--- src/rtl/display_scan_ctrl.sv ---
`default_nettype none
// ============================================================================
// Module   : display_scan_ctrl
// Function : Binary-to-BCD converter (shift-and-add-3, one bit per cycle)
//            feeding a time-multiplexed one-hot digit scanner with optional
//            leading-zero blanking.
// Revision : 1.0 - initial release
// ============================================================================
module display_scan_ctrl #(
  parameter int NUM_DIGITS = 4,
  parameter int BIN_W      = 14,
  parameter int SCAN_DIV   = 1000
) (
  input  logic                  clk,
  input  logic                  rst,
  input  logic                  load,
  input  logic [BIN_W-1:0]      value,
  input  logic                  blank_zeros,
  output logic                  busy,
  output logic                  overflow,
  output logic [3:0]            bcd,
  output logic                  enable_segment,
  output logic [NUM_DIGITS-1:0] digit_sel
);

  localparam int BCD_W = 4 * NUM_DIGITS;
  localparam int SR_W  = BCD_W + BIN_W;
  localparam int CNT_W = $clog2(BIN_W + 1);
  localparam int DIV_W = (SCAN_DIV > 1) ? $clog2(SCAN_DIV) : 1;
  localparam int IDX_W = (NUM_DIGITS > 1) ? $clog2(NUM_DIGITS) : 1;

  // Largest value the display can show: 10^NUM_DIGITS - 1.
  function automatic logic [63:0] max_display(input int n);
    logic [63:0] r;
    r = 64'd1;
    for (int k = 0; k < n; k++) r = r * 64'd10;
    return r - 64'd1;
  endfunction

  localparam logic [63:0] MAX_VAL = max_display(NUM_DIGITS);

  typedef enum logic [0:0] {
    S_IDLE = 1'b0,
    S_CONV = 1'b1
  } state_t;

  state_t                state_q, state_d;
  logic [SR_W-1:0]       sr_q, sr_d;
  logic [CNT_W-1:0]      cnt_q, cnt_d;
  logic                  ovf_pend_q, ovf_pend_d;
  logic [BCD_W-1:0]      digits_q, digits_d;
  logic                  overflow_q, overflow_d;
  logic                  valid_q, valid_d;
  logic [DIV_W-1:0]      div_q, div_d;
  logic [IDX_W-1:0]      idx_q, idx_d;
  logic [3:0]            bcd_q, bcd_d;
  logic                  en_q, en_d;
  logic [NUM_DIGITS-1:0] sel_q, sel_d;

  logic [SR_W-1:0]       sr_adj;
  logic [SR_W-1:0]       sr_step;
  logic [63:0]           value_ext;
  logic [NUM_DIGITS-1:0] hi_zero;
  logic [NUM_DIGITS-1:0] blanked;

  // Add-3 correction on every BCD nibble before the shift.
  generate
    for (genvar g = 0; g < NUM_DIGITS; g++) begin : g_adj
      assign sr_adj[BIN_W+4*g +: 4] = (sr_q[BIN_W+4*g +: 4] >= 4'd5) ?
                                      (sr_q[BIN_W+4*g +: 4] + 4'd3) :
                                       sr_q[BIN_W+4*g +: 4];
    end
  endgenerate
  assign sr_adj[BIN_W-1:0] = sr_q[BIN_W-1:0];
  assign sr_step           = {sr_adj[SR_W-2:0], 1'b0};
  assign value_ext         = 64'(value);

  // Conversion FSM next-state: capture/clamp on load, step, atomic commit.
  always_comb begin
    state_d    = state_q;
    sr_d       = sr_q;
    cnt_d      = cnt_q;
    ovf_pend_d = ovf_pend_q;
    digits_d   = digits_q;
    overflow_d = overflow_q;
    valid_d    = valid_q;
    case (state_q)
      S_IDLE: begin
        if (load) begin
          if (value_ext > MAX_VAL) begin
            sr_d       = {{BCD_W{1'b0}}, MAX_VAL[BIN_W-1:0]};
            ovf_pend_d = 1'b1;
          end else begin
            sr_d       = {{BCD_W{1'b0}}, value};
            ovf_pend_d = 1'b0;
          end
          cnt_d   = CNT_W'(BIN_W);
          state_d = S_CONV;
        end
      end
      S_CONV: begin
        sr_d  = sr_step;
        cnt_d = cnt_q - CNT_W'(1);
        if (cnt_q == CNT_W'(1)) begin
          digits_d   = sr_step[SR_W-1:BIN_W];
          overflow_d = ovf_pend_q;
          valid_d    = 1'b1;
          state_d    = S_IDLE;
        end
      end
      default: state_d = S_IDLE;
    endcase
  end

  // Free-running scan divider and digit index.
  always_comb begin
    div_d = div_q + DIV_W'(1);
    idx_d = idx_q;
    if (div_q == DIV_W'(SCAN_DIV - 1)) begin
      div_d = '0;
      idx_d = (idx_q == IDX_W'(NUM_DIGITS - 1)) ? '0 : idx_q + IDX_W'(1);
    end
  end

  // Leading-zero detection: digit i is blankable when it and all above are 0.
  always_comb begin
    hi_zero = '0;
    blanked = '0;
    hi_zero[NUM_DIGITS-1] = (digits_q[BCD_W-1 -: 4] == 4'd0);
    for (int k = NUM_DIGITS - 2; k >= 0; k--) begin
      hi_zero[k] = hi_zero[k+1] && (digits_q[4*k +: 4] == 4'd0);
    end
    for (int k = 1; k < NUM_DIGITS; k++) begin
      blanked[k] = blank_zeros && hi_zero[k];
    end
  end

  // Output register: new scan index with the digit value held before this edge.
  always_comb begin
    bcd_d = digits_q[4*idx_d +: 4];
    sel_d = NUM_DIGITS'(1) << idx_d;
    en_d  = valid_q && !blanked[idx_d];
  end

  // State registers with synchronous reset.
  always_ff @(posedge clk) begin
    if (rst) begin
      state_q    <= S_IDLE;
      sr_q       <= '0;
      cnt_q      <= '0;
      ovf_pend_q <= 1'b0;
      digits_q   <= '0;
      overflow_q <= 1'b0;
      valid_q    <= 1'b0;
      div_q      <= '0;
      idx_q      <= '0;
      bcd_q      <= 4'd0;
      en_q       <= 1'b0;
      sel_q      <= NUM_DIGITS'(1);
    end else begin
      state_q    <= state_d;
      sr_q       <= sr_d;
      cnt_q      <= cnt_d;
      ovf_pend_q <= ovf_pend_d;
      digits_q   <= digits_d;
      overflow_q <= overflow_d;
      valid_q    <= valid_d;
      div_q      <= div_d;
      idx_q      <= idx_d;
      bcd_q      <= bcd_d;
      en_q       <= en_d;
      sel_q      <= sel_d;
    end
  end

  assign busy           = (state_q == S_CONV);
  assign overflow       = overflow_q;
  assign bcd            = bcd_q;
  assign enable_segment = en_q;
  assign digit_sel      = sel_q;

endmodule
`default_nettype wire

--- config.mk ---
export PLATFORM = ihp-sg13g2
export DESIGN_NAME = display_scan_ctrl
export DESIGN_NICKNAME = d
export VERILOG_FILES = /design/src/rtl/display_scan_ctrl.sv
export SDC_FILE = /design/constraint.sdc
export NUM_CORES = 1
export LEC_CHECK = 0
export ABC_AREA = 0
export BUFFER_PORTS_ARGS = -buffer_cell sg13g2_buf_2
export CAP_MARGIN = 20
export CORE_ASPECT_RATIO = 0.8
export CORE_MARGIN = 20
export CORE_UTILIZATION = 35
export CTS_BUF_LIST = sg13g2_buf_16
export DETAILED_ROUTE_END_ITERATION = 8
export PLACE_DENSITY = 0.5
export SLEW_MARGIN = 20
export SYNTH_ARGS = -nofsm -noshare
export SYNTH_HDL_FRONTEND = slang
export SYNTH_SLANG_ARGS = --single-unit
--- constraint.sdc ---
create_clock -name clk -period 2.4 [get_ports clk]
set_input_delay 0.48 -clock clk [delete_from_list [all_inputs] [get_ports clk]]
set_output_delay 0.48 -clock clk [all_outputs]
set_load 0.005 [all_outputs]
* Yosys cells after proc, flatten, opt, wreduce, memory -nomap -nowiden
Index checks and enable logic that the tools add are counted.
Word-level totals: bits in registers 75, input port bits 18, output and inout bits 11, logic and storage cells 62
Operators by class: magnitude comparators 6, shift-type cells 2, add/sub/neg operators 7, multiplexer cells 17, reductions and logical operators 13, equality and inequality tests 4, bitwise operators 1
Operators with widths (count):
- $pmux W30 S2 | 1
- $mux W30 | 1
- $ge A4 B3 Y1 const B | 4
- $mux W4 | 4
- $shiftx A16 B5 Y4 | 1
- $gt A14 B14 Y1 const B | 1
- $mux W14 | 1
- $add A4 B2 Y4 const B | 3
- $logic_not A4 Y1 | 3
- $add A10 B1 Y10 const B | 1
- $eq A10 B10 Y1 const B | 1
- $pmux W4 S2 | 1
- $logic_and A1 B1 Y1 | 6
- $eq A4 B1 Y1 const B | 1
- $mux W1 | 4
- $mux W2 | 2
- $reduce_and A2 Y1 | 2
- $shl A1 B2 Y4 const A | 1
- $sub A4 B1 Y4 const B | 1
- $add A3 B2 Y3 const B | 1
- $lt A2 B3 Y1 const B | 1
- $mux W3 | 1
- $add A2 B1 Y2 const B | 1
- $bmux W1 S2 | 1
- 6 further kinds | 6

* Depth between registers and ports, before layout
Gate-level depths: netlist (run 1).
depth after elaboration 8, mapped depth 6, depth with buffers taken out 5

* Least setup slack after synthesis (run 1)
No wires, ideal clock.
path type register to register, start register div_q[0], end register bcd_q[3], in the netlist bcd[3], path slack 1123 ps, library setup time 120 ps, data required time 2280 ps, arrival time 1158 ps, cell stages (with the launch flop) 6, path buffers 0, cell sequence dfrbpq_1 nand3_1 nor4_2 mux2_2 a221oi_1 nor2b_1
On the way: longest elaborated chain between the ends 3
RTL lines:
- start: declaration | RTL line 54 | logic [DIV_W-1:0] div_q, div_d;
- start signal: assignment | RTL line 168 | div_q <= div_d;
- $eq A10 B10 Y1 | RTL line 119 | if (div_q == DIV_W'(SCAN_DIV - 1)) begin
- $mux W2 | RTL line 119
- $shiftx A16 B5 Y4 | RTL line 140 | bcd_d = digits_q[4*idx_d +: 4];
- end signal: assignment | RTL line 157 | bcd_q <= 4'd0;
- end signal: assignment | RTL line 170 | bcd_q <= bcd_d;
- end: declaration | RTL line 56 | logic [3:0] bcd_q, bcd_d;
Every way passes these cells. A chain may end at the register's enable or synchronous reset.

* Worst setup path in the final report (run 1)
Same ends and word-level chain as after synthesis.

==> results of run 1 <==
flip-flops by register name, indices dropped and copies added, names as in the netlist, 2 cells and up:
name,count
cnt_q,4
digits_q,16
div_q,10
digit_sel,4
bcd,4
sr_q,30
idx_q,2
worst paths after layout:
check,start,end,slack (ns)
worst max-delay path,div_q[0],bcd[3],0.84
worst min-delay path,valid_q,enable_segment,0.29
worst max register to register,div_q[0],bcd[3],0.84
worst min register to register,valid_q,enable_segment,0.29
metal layers:
metal   share of wire  vias up
Metal1              -     1747
Metal2           0.52     1345
Metal3           0.47       27
Metal4         0.0084        0
Metal5              0        -
through the flow:
stage	utilization	instances
after floorplan	-	526
after global placement	0.4105	560
after detailed placement	0.4105	560
after CTS	0.4523	582
after global routing	0.4523	582
final	0.4523	582
cells by family (layout without fill, tap and decap cells):
group                     count (synthesis)  after routing  share of synthesized area
and+or+nand+nor                         203            203                     0.2437
DFF                                      75             75                     0.5239
muxes                                    11             11                    0.02898
AOI/OAI and AO/OA                        94             94                     0.1237
buffers and inverters                    54            110                    0.04968
other                                     1             75                   0.001035
xor gates and xnor gates                 14             14                    0.02898
worst reg2reg max path: cells and delay by family, from the launching register on:
| family | cells | stage delay (ns) |
|---|---|---|
| AOI/OAI and AO/OA | 1 | 0.20 |
| xor gates and xnor gates | 1 | 0.30 |
| DFF | 1 | 0.22 |
| and+or+nand+nor | 3 | 0.72 |
where the power goes:
group / internal, W / switching [W]
Clock: 0.00103 / 0.000412
Sequential: 0.00173 / 0.0000153
Combinational: 0.0000505 / 0.0000833
Total: 0.00281 / 0.000511
synth_stat cells (all sizes together):
cell	number	area, um2
a22oi	2	21.70
tiehi	1	7.258
nand2	43	312.1
xor2	6	87.09
nor4	5	65.32
a21oi	57	517.1
nand4	5	54.43
nand3b	6	76.20
and2	5	45.36
or4	1	14.52
inv	28	152.4
dfrbpq	75	3674
nor2	67	486.3
nand2b	14	127.0
or2	5	47.17
buf	26	196.0
nor3	33	299.4
nor2b	10	94.35
nand3	8	72.58
xnor2	8	116.1
and4	1	14.52
mux2	11	203.2
a221oi	2	29.03
o21ai	33	299.4
final cells by class:
cell class              count  area [um2]  share of cell area
flip-flops and latches     75        3674              0.4252
clock buffers              17       771.1             0.08925
inverters                  28       152.4             0.01764
multi-input cells         322        2983              0.3452
repair buffers             60       488.1             0.05649
clock inverters             5       27.22            0.003150
tie cells                  75       544.3             0.06300
==> results by group, run 1 <==
Finish
  • Antenna diodes: 0
  • Post-layout net count: 597
  • Ratio of cells with drive above 1 in the final layout: 0.08763
  • Area grow syn2layout: 23.21%
  • Total of fill cells in the finished design: 1156
  • Post-route design area: 8640 um2
  • Most used cells in the layout excluding fill and tap cells: dfrbpq_1 (75), tiehi (75), nor2_1 (67)

Critical path
  • Crit Path Category: reg -> reg
  • Critical Path Sink Type: register
  • Family with the most delay on the worst path: simple AND/OR/NAND/NOR gates
  • Maximum single-stage delay on the critical path: 0.41 ns
  • Number of cells traversed by the worst register-to-register path: 5
  • Series of cell instances along the critical path: nand3_1, nor4_2, xor2_1, a221oi_1, nor2b_1
  • Crit path required time: 2.48 ns
  • Slowest cell on the critical path: nor4_2
  • Worst path bufs/invs: 0
  • CP Data Arrival Time: 1.65 ns
  • Startpoint type of the worst setup path: register
  • Path length in cells of the critical path: 5
  • Critical-path maximum fanout: 8

Clock network
  • Number of H-tree levels: 4
  • Number of buffers on the longest clock path: 2
  • Buffer type at the clock tree root: buf_16
  • Post-CTS Hold Buffers: 0
  • TritonCTS clock tree: done
  • Skew-Pair Late Insertion Delay: 0.21 ns
  • Number of post-CTS setup repair buffers: 0
  • Clock slew seen by the registers of the worst setup and hold paths: 0.02 ns
  • Post-cts gate resize count: 0
  • Count of clock tree sinks: 75
  • Num CTS Buffers: 17

STA
  • Worst Max-Slew Pin Slew: 0.4166 ns
  • Setup TNS: 0 ns
  • Number of max-fanout violations in the final report: 1
  • Hold violation count in the final report: 0
  • Worst clock skew: 0.004724 ns
  • Achievable frequency: 639.1 MHz
  • Final WS setup: 0.8354 ns
  • Max-slew violation count: 0
  • Final hold slack: 0.2856 ns
  • Final period demand of the worst path: 1.565 ns
  • Final-report setup violation count: 0
  • Worst max-slew margin expressed relative to the limit: 0.8339
  • RSZ-0062 raised after global routing: false
  • Share of the clock period used by the worst path after layout: 0.6519

Worst hold path
  • Hold/Removal Path Class: reg -> reg
  • Cell depth of the worst hold path: 2

Placed design
  • Worst-case setup slack after placement: 0.8157 ns
  • Placer's final routability congestion estimate: 0.4531
  • Placed inst area: 7842 um2
  • Port Buffer Count: 28
  • Detailed placement HPWL: 9209 um

Global routing
  • Initial antenna violation count: 0
  • Most utilized layer in the global route result: Metal2
  • Aggregate global routing overflow: 0
  • Metal4 capacity usage during global routing: 0
  • Metal3 usage in global routing: 0.08892
  • Global-route wire length before repair: 19580 um
  • Via count of the first global-routing pass: 3289
  • Metal2 usage in global routing: 0.1184
  • Global-route total usage across every layer: 0.05111
  • Largest net degree at the start of global routing: 17

Floorplan
  • Initial standard-cell utilization of the core: 0.3671
  • Placement Rows: 32
  • Floorplan die area: 33030 um2
  • Number of I/O pins: 29
  • Core box area: 19100 um2
  • Tap cell count: 0
  • Vert. Die Dim: 166.6 um
  • X dimension of the die: 198.3 um

Run status
  • Violated checks: fanout limit
  • Result of the run: finished with violations

Drt
  • Total number of vias: 3119
  • Detailed Route WL: 11850 um
  • Wl on Metal2: 6126 um
  • WL/cell: 20.36 um
  • First drt pass iteration count: 4
  • Initial drt markers: 128
  • Via density: 5.359
  • Count of nets left with antenna violations after detail routing: 0
  • Metal4 wire length: 99 um
  • Residual DRC count: 0
  • Metal3 routed WL: 5626 um

Yosys
  • Register bit total from synthesis: 75
  • Summed instance area of the synthesized netlist: 7013 um2
  • Average cell area after synthesis: 15.51 um2
  • Number of library cell types mapped by synthesis: 29
  • Post-Syn Instances: 452
  • Share of the yosys chip area belonging to registers: 0.5239
  • Yosys Warn Count: 1

Pwr
  • P_leak: 694.4 nW
  • Power Density: 384.4 nW/um2
  • Total chip power: 0.003321 W
  • Peak supply drop: 5505 uV

Run
  • Max-cap check violation count: 0
Note: power is estimated with default switching activity, not from simulation.
==> run 2: changes to the inputs <==
Settings changed: ABC_AREA 0 to 1.
Clock period 2.4 ns to 1.58 ns, I/O delays scaled along.
==> run 2 against run 1 <==
The run still ends with fanout limit unresolved; routed wire length decreased by 7.0%; first-iteration DRC count down 41%; power up 51%; largest cell class unchanged.
==> results by group, run 2 <==
Run
  • Max-cap check violation count: 0

Clock network
  • Num CTS Buffers: 17
  • Number of buffers on the longest clock path: 2
  • Post-CTS Hold Buffers: 0
  • Buffer type at the clock tree root: buf_16
  • Post-cts gate resize count: 0
  • Clock slew seen by the registers of the worst setup and hold paths: 0.02 ns
  • Skew-Pair Late Insertion Delay: 0.21 ns
  • TritonCTS clock tree: done
  • Number of post-CTS setup repair buffers: 0
  • Count of clock tree sinks: 75
  • Number of H-tree levels: 4

Floorplan
  • X dimension of the die: 194.3 um
  • Initial standard-cell utilization of the core: 0.3693
  • Placement Rows: 31
  • Number of I/O pins: 29
  • Floorplan die area: 31760 um2
  • Core box area: 18060 um2
  • Vert. Die Dim: 163.5 um
  • Tap cell count: 0

STA
  • Final-report setup violation count: 0
  • Worst max-slew margin expressed relative to the limit: 0.8671
  • Setup TNS: 0 ns
  • Final period demand of the worst path: 1.319 ns
  • Share of the clock period used by the worst path after layout: 0.8346
  • Max-slew violation count: 0
  • Achievable frequency: 758.3 MHz
  • Worst Max-Slew Pin Slew: 0.3333 ns
  • Final hold slack: 0.2729 ns
  • Worst clock skew: 0.004759 ns
  • Final WS setup: 0.2613 ns
  • Hold violation count in the final report: 0
  • RSZ-0062 raised after global routing: false
  • Number of max-fanout violations in the final report: 1

Global routing
  • Initial antenna violation count: 0
  • Aggregate global routing overflow: 0
  • Global-route wire length before repair: 18300 um
  • Global-route total usage across every layer: 0.05061
  • Via count of the first global-routing pass: 3178
  • Largest net degree at the start of global routing: 17

Critical path
  • Crit path required time: 1.67 ns
  • Critical-path maximum fanout: 6
  • CP Data Arrival Time: 1.41 ns
  • Number of cells traversed by the worst register-to-register path: 8
  • Startpoint type of the worst setup path: register
  • Critical Path Sink Type: register
  • RR Startpoint: div_q[5]
  • Worst reg2reg path endpoint: bcd[1]
  • Crit Path Category: reg -> reg
  • Register-to-Register Setup Slack: 0.26 ns

Pwr
  • Power Density: 606.9 nW/um2
  • Peak supply drop: 7112 uV
  • Total chip power: 0.005024 W
  • P_leak: 651.5 nW

Yosys
  • Most used DFF post-synth: dfrbpq_1
  • Summed instance area of the synthesized netlist: 6668 um2
  • Most frequent cell after synthesis: dfrbpq_1
  • Yosys Warn Count: 1
  • Dominant cell type by area after synthesis: dfrbpq_1
  • Average cell area after synthesis: 15.62 um2
  • Synth top cells by count: dfrbpq_1 (75), nand2_1 (63), a21oi_1 (56)
  • Number of library cell types mapped by synthesis: 27
  • Register bit total from synthesis: 75
  • Share of the yosys chip area belonging to registers: 0.5510
  • Post-Syn Instances: 427
  • Largest cells by area after synthesis: dfrbpq_1 (55%), a21oi_1 (7.6%), nand2_1 (6.9%)
  • Area share of the largest cell type after synthesis: 0.5510

Placed design
  • Placer's final routability congestion estimate: 0.4796
  • Port Buffer Count: 28
  • Detailed placement HPWL: 8505 um
  • Worst-case setup slack after placement: 0.2607 ns

Finish
  • Max reg flops: 30
  • Antenna diodes: 0
  • Total of fill cells in the finished design: 1103
  • Biggest regs: sr_q: 30 flops, digits_q: 16 flops, div_q: 10 flops
  • Area used by sequential logic in the layout: 3674 um2
  • Area occupied by multi-input gates: 2508 um2
  • Most flops, register: sr_q
  • Post-layout net count: 576
  • Ratio of cells with drive above 1 in the final layout: 0.1087
  • Most used cells in the layout excluding fill and tap cells: dfrbpq_1 (75), tiehi (75), nand2_1 (63)
  • Area grow syn2layout: 24.14%

Drt
  • Detailed Route WL: 11020 um
  • Residual DRC count: 0
  • Initial drt markers: 76
  • Count of nets left with antenna violations after detail routing: 0
  • WL/cell: 19.65 um
  • First drt pass iteration count: 4
  • Via density: 5.273
  • Total number of vias: 2958

Run status
  • Violated checks: fanout limit
  • Result of the run: finished with violations

Worst hold path
  • Sink of the worst hold path: enable_segment
  • Hold/Removal Path Class: reg -> reg
  • Startpoint of the tightest hold check path: valid_q
  • Cell depth of the worst hold path: 2
run 2: per-layer routing:
layer   up-vias  wire length [um]  part of all wire  GRT usage
Metal5        -                 0                 0          0
Metal4        0               104            0.0094          0
Metal3       25              5393              0.49    0.09065
Metal2     1281              5524              0.50     0.1138
Metal1     1652                 -                 -          -
run 2: worst max-delay path, cell delays in order (launching register included):
cell and delay, ns:
dfrbpq_1 0.20, nand2_2 0.08, nor3_2 0.18, nand3_1 0.18, buf_1 0.15, xnor2_1 0.13
nor2_2 0.14, nand2_1 0.08, nand2_1 0.05
run 2: worst max-delay path by stage:
stage | slack, ns | from | end | cells past startpoint
6_report | 0.26 | div_q[5] | bcd[1] | 8
5_1_grt | 0.14 | div_q[5] | bcd[1] | 8
4_1_cts | 0.25 | div_q[5] | bcd[1] | 8
3_5_place_dp | 0.26 | div_q[5] | bcd[1] | 8
3_3_place_gp | 0.25 | load | sr_q[17] | 6
2_1_floorplan | 0.57 | busy | digits_q[14] | 9
run 2: where the power goes:
part	internal [W]	switching, W
clock	0.00156	0.000631
sequential	0.00264	0.0000230
combinational	0.0000599	0.000114
total	0.00426	0.000767
run 2: cell type report:
class,instances,share of cell area
Clock buffer,17,0.09316
Clock inverter,5,0.003288
Inverter,51,0.03398
Multi-Input combinational cell,280,0.3029
Sequential cell,75,0.4439
Tie cell,75,0.06576
Timing Repair Buffer,58,0.05699
run 2: cells by family after synthesis:
kind of cell / Yosys count / synth area share
AND/OR/NAND/NOR: 164 / 0.2030
flip-flops: 75 / 0.5510
other: 1 / 0.001088
buffers and inverters: 71 / 0.07184
XOR/XNOR: 10 / 0.02177
AO/OA/AOI/OAI: 106 / 0.1513
run 2: per-stage QoR:
step	cells	instance area (um2)	utilization
after floorplan	501	7205	-
after global placement	539	7479	0.4142
after detailed placement	539	7479	0.4142
after CTS	561	8277	0.4584
after global routing	561	8277	0.4584
final	561	8277	0.4584
==> run 3: changes to the inputs <==
Clock period 1.58 ns to 1.3 ns, I/O delays scaled along.
==> run 3 against run 2 <==
The run still ends with fanout limit unresolved; sequential power rose by 21%; critical path depth is 5 lower; power is 22% higher; hold slack worse by 0.032 ns; highest routed layer unchanged; first-iteration DRC count increased by 47%; utilization increased by 0.43 points; clock skew rose by 0.0035 ns.
==> results by group, run 3 (same netlist as run 2, synthesis figures left out) <==
Run status
  • Result of the run: finished with violations
  • Violated checks: fanout limit

Pwr
  • P_leak: 645.8 nW
  • Peak supply drop: 7738 uV
  • Power Density: 731.2 nW/um2

STA
  • Number of max-fanout violations in the final report: 1
  • Worst Max-Slew Pin Slew: 0.3471 ns
  • Final-report setup violation count: 0
  • Worst max-slew margin expressed relative to the limit: 0.8616
  • Final period demand of the worst path: 1.166 ns
  • Final hold slack: 0.2407 ns
  • Share of the clock period used by the worst path after layout: 0.8971
  • Achievable frequency: 857.4 MHz
  • Final WS setup: 0.1337 ns
  • Setup TNS: 0 ns
  • Worst clock skew: 0.008252 ns
  • Max-slew violation count: 0
  • Hold violation count in the final report: 0

Critical path
  • Series of cell instances along the critical path: buf_1, buf_1, buf_2
  • Critical Path Sink Type: output port
  • Crit path required time: 1.04 ns
  • RR Startpoint: div_q[0]
  • CP Data Arrival Time: 0.91 ns
  • Register-to-Register Setup Slack: 0.13 ns
  • Crit Path Category: reg -> out
  • Maximum single-stage delay on the critical path: 0.22 ns
  • Startpoint type of the worst setup path: register
  • Family with the most delay on the worst path: buffers and inverters
  • Worst path bufs/invs: 3
  • Critical path's most frequent cell: buf_1
  • Critical-path maximum fanout: 8
  • Number of cells traversed by the worst register-to-register path: 10
  • Slowest cell on the critical path: dfrbpq_1
  • Worst reg2reg path endpoint: enable_segment
  • Path length in cells of the critical path: 3

Finish
  • Max reg flops: 30
  • Ratio of cells with drive above 1 in the final layout: 0.1195
  • Final core utilization: 0.4628
  • Post-route design area: 8355 um2
  • Post-layout net count: 584
  • Area grow syn2layout: 25.31%
  • Most used cells in the layout excluding fill and tap cells: dfrbpq_1 (75), tiehi (75), nand2_1 (63)
  • Most flops, register: sr_q
  • Antenna diodes: 0
  • Biggest regs: sr_q: 30 flops, digits_q: 16 flops, div_q: 10 flops

Placed design
  • Detailed placement HPWL: 8536 um
  • Port Buffer Count: 28
  • Worst-case setup slack after placement: 0.03987 ns
  • Placed inst area: 7528 um2
  • Placer's final routability congestion estimate: 0.4802

Floorplan
  • Core box area: 18060 um2
  • Tap cell count: 0
  • Vert. Die Dim: 163.5 um
  • Floorplan die area: 31760 um2
  • X dimension of the die: 194.3 um
  • Number of I/O pins: 29
  • Placement Rows: 31
  • Initial standard-cell utilization of the core: 0.3693

Drt
  • Count of nets left with antenna violations after detail routing: 0
  • Total number of vias: 2939
  • First drt pass iteration count: 5
  • Initial drt markers: 112
  • Via density: 5.165
  • Residual DRC count: 0
  • Detailed Route WL: 11080 um
  • WL/cell: 19.47 um

Run
  • Max-cap check violation count: 0

Clock network
  • Count of clock tree sinks: 75
  • Post-CTS Hold Buffers: 0
  • TritonCTS clock tree: done
  • Skew-Pair Late Insertion Delay: 0.22 ns
  • Clock slew seen by the registers of the worst setup and hold paths: 0.02 ns
  • Num CTS Buffers: 17
  • Number of buffers on the longest clock path: 2
  • Buffer type at the clock tree root: buf_16
  • Number of H-tree levels: 4

Global routing
  • Initial antenna violation count: 0
  • Global-route wire length before repair: 18600 um
  • Aggregate global routing overflow: 0
  • Metal2 usage in global routing: 0.1162
  • Metal4 capacity usage during global routing: 0
  • Most utilized layer in the global route result: Metal2
  • Global-route total usage across every layer: 0.05148
  • Largest net degree at the start of global routing: 17
  • Via count of the first global-routing pass: 3209
  • Metal3 usage in global routing: 0.09187

Worst hold path
  • Sink of the worst hold path: sr_q[4]
  • Cell depth of the worst hold path: 3
  • Hold/Removal Path Class: in -> reg
  • Startpoint of the tightest hold check path: value[4]
-- run 3: cell types whose count changed in the layout (fill, tap and decap cells not counted) --
cell,change
buf_1,+2
nor2b_1,-1
buf_4,+1
buf_2,+5
nor2b_2,+1
-- run 3: worst max-delay path by stage --
stage	start	to	slack (ns)
floorplan	busy	digits_q[14]	0.29
global placement	div_q[5]	enable_segment	0.10
detailed placement	div_q[5]	bcd[2]	0.04
CTS	div_q[5]	bcd[2]	0.04
global route	div_q[0]	bcd[1]	-0.001
finish	busy	busy	0.13
-- run 3: final cells by class --
cell class              count  area (um2)
fillers                  1096        9700
tie cells                  75       544.3
repair buffers             66       546.1
multi-input cells         280        2511
flip-flops and latches     75        3674
inverters                  51       281.2
clock inverters             5       27.22
clock buffers              17       771.1
-- run 3: worst reg2reg max path, stage by stage, from the launching register on --
cell      delay (ns)
dfrbpq_1        0.20
nand2_2         0.08
nor3_2          0.13
nand3_1         0.14
buf_4           0.11
nand2_2         0.04
buf_2           0.12
nand2_1         0.06
nand2_1         0.04
nand2_1         0.06
a21oi_1         0.06
-- run 3: report_power, final --
group | internal (W) | switching (W)
Clock | 0.00189 | 0.000768
Combinational | 0.0000757 | 0.000137
Sequential | 0.00321 | 0.0000288
Total | 0.00517 | 0.000934
-- run 3: per-layer routing --
metal   vias to the layer above  wire length [um]
Metal5                        -                 0
Metal4                        0                39
Metal3                       11              5418
Metal2                     1259              5621
Metal1                     1669                 -
-- run 3: per-stage QoR --
step	power [W]	cells
3_5_place_dp	0.003470	545
5_1_grt	0.006299	569
6_report	0.006109	569
4_1_cts	0.006170	567
3_3_place_gp	0.003469	545
2_1_floorplan	0.003394	501
-- run 3: repair_timing --
item                       4_1_cts  5_1_grt
setup endpoints to repair        0        9
setup buffers                    0        2
gates resized for setup          0        3
hold endpoints to repair         0        0
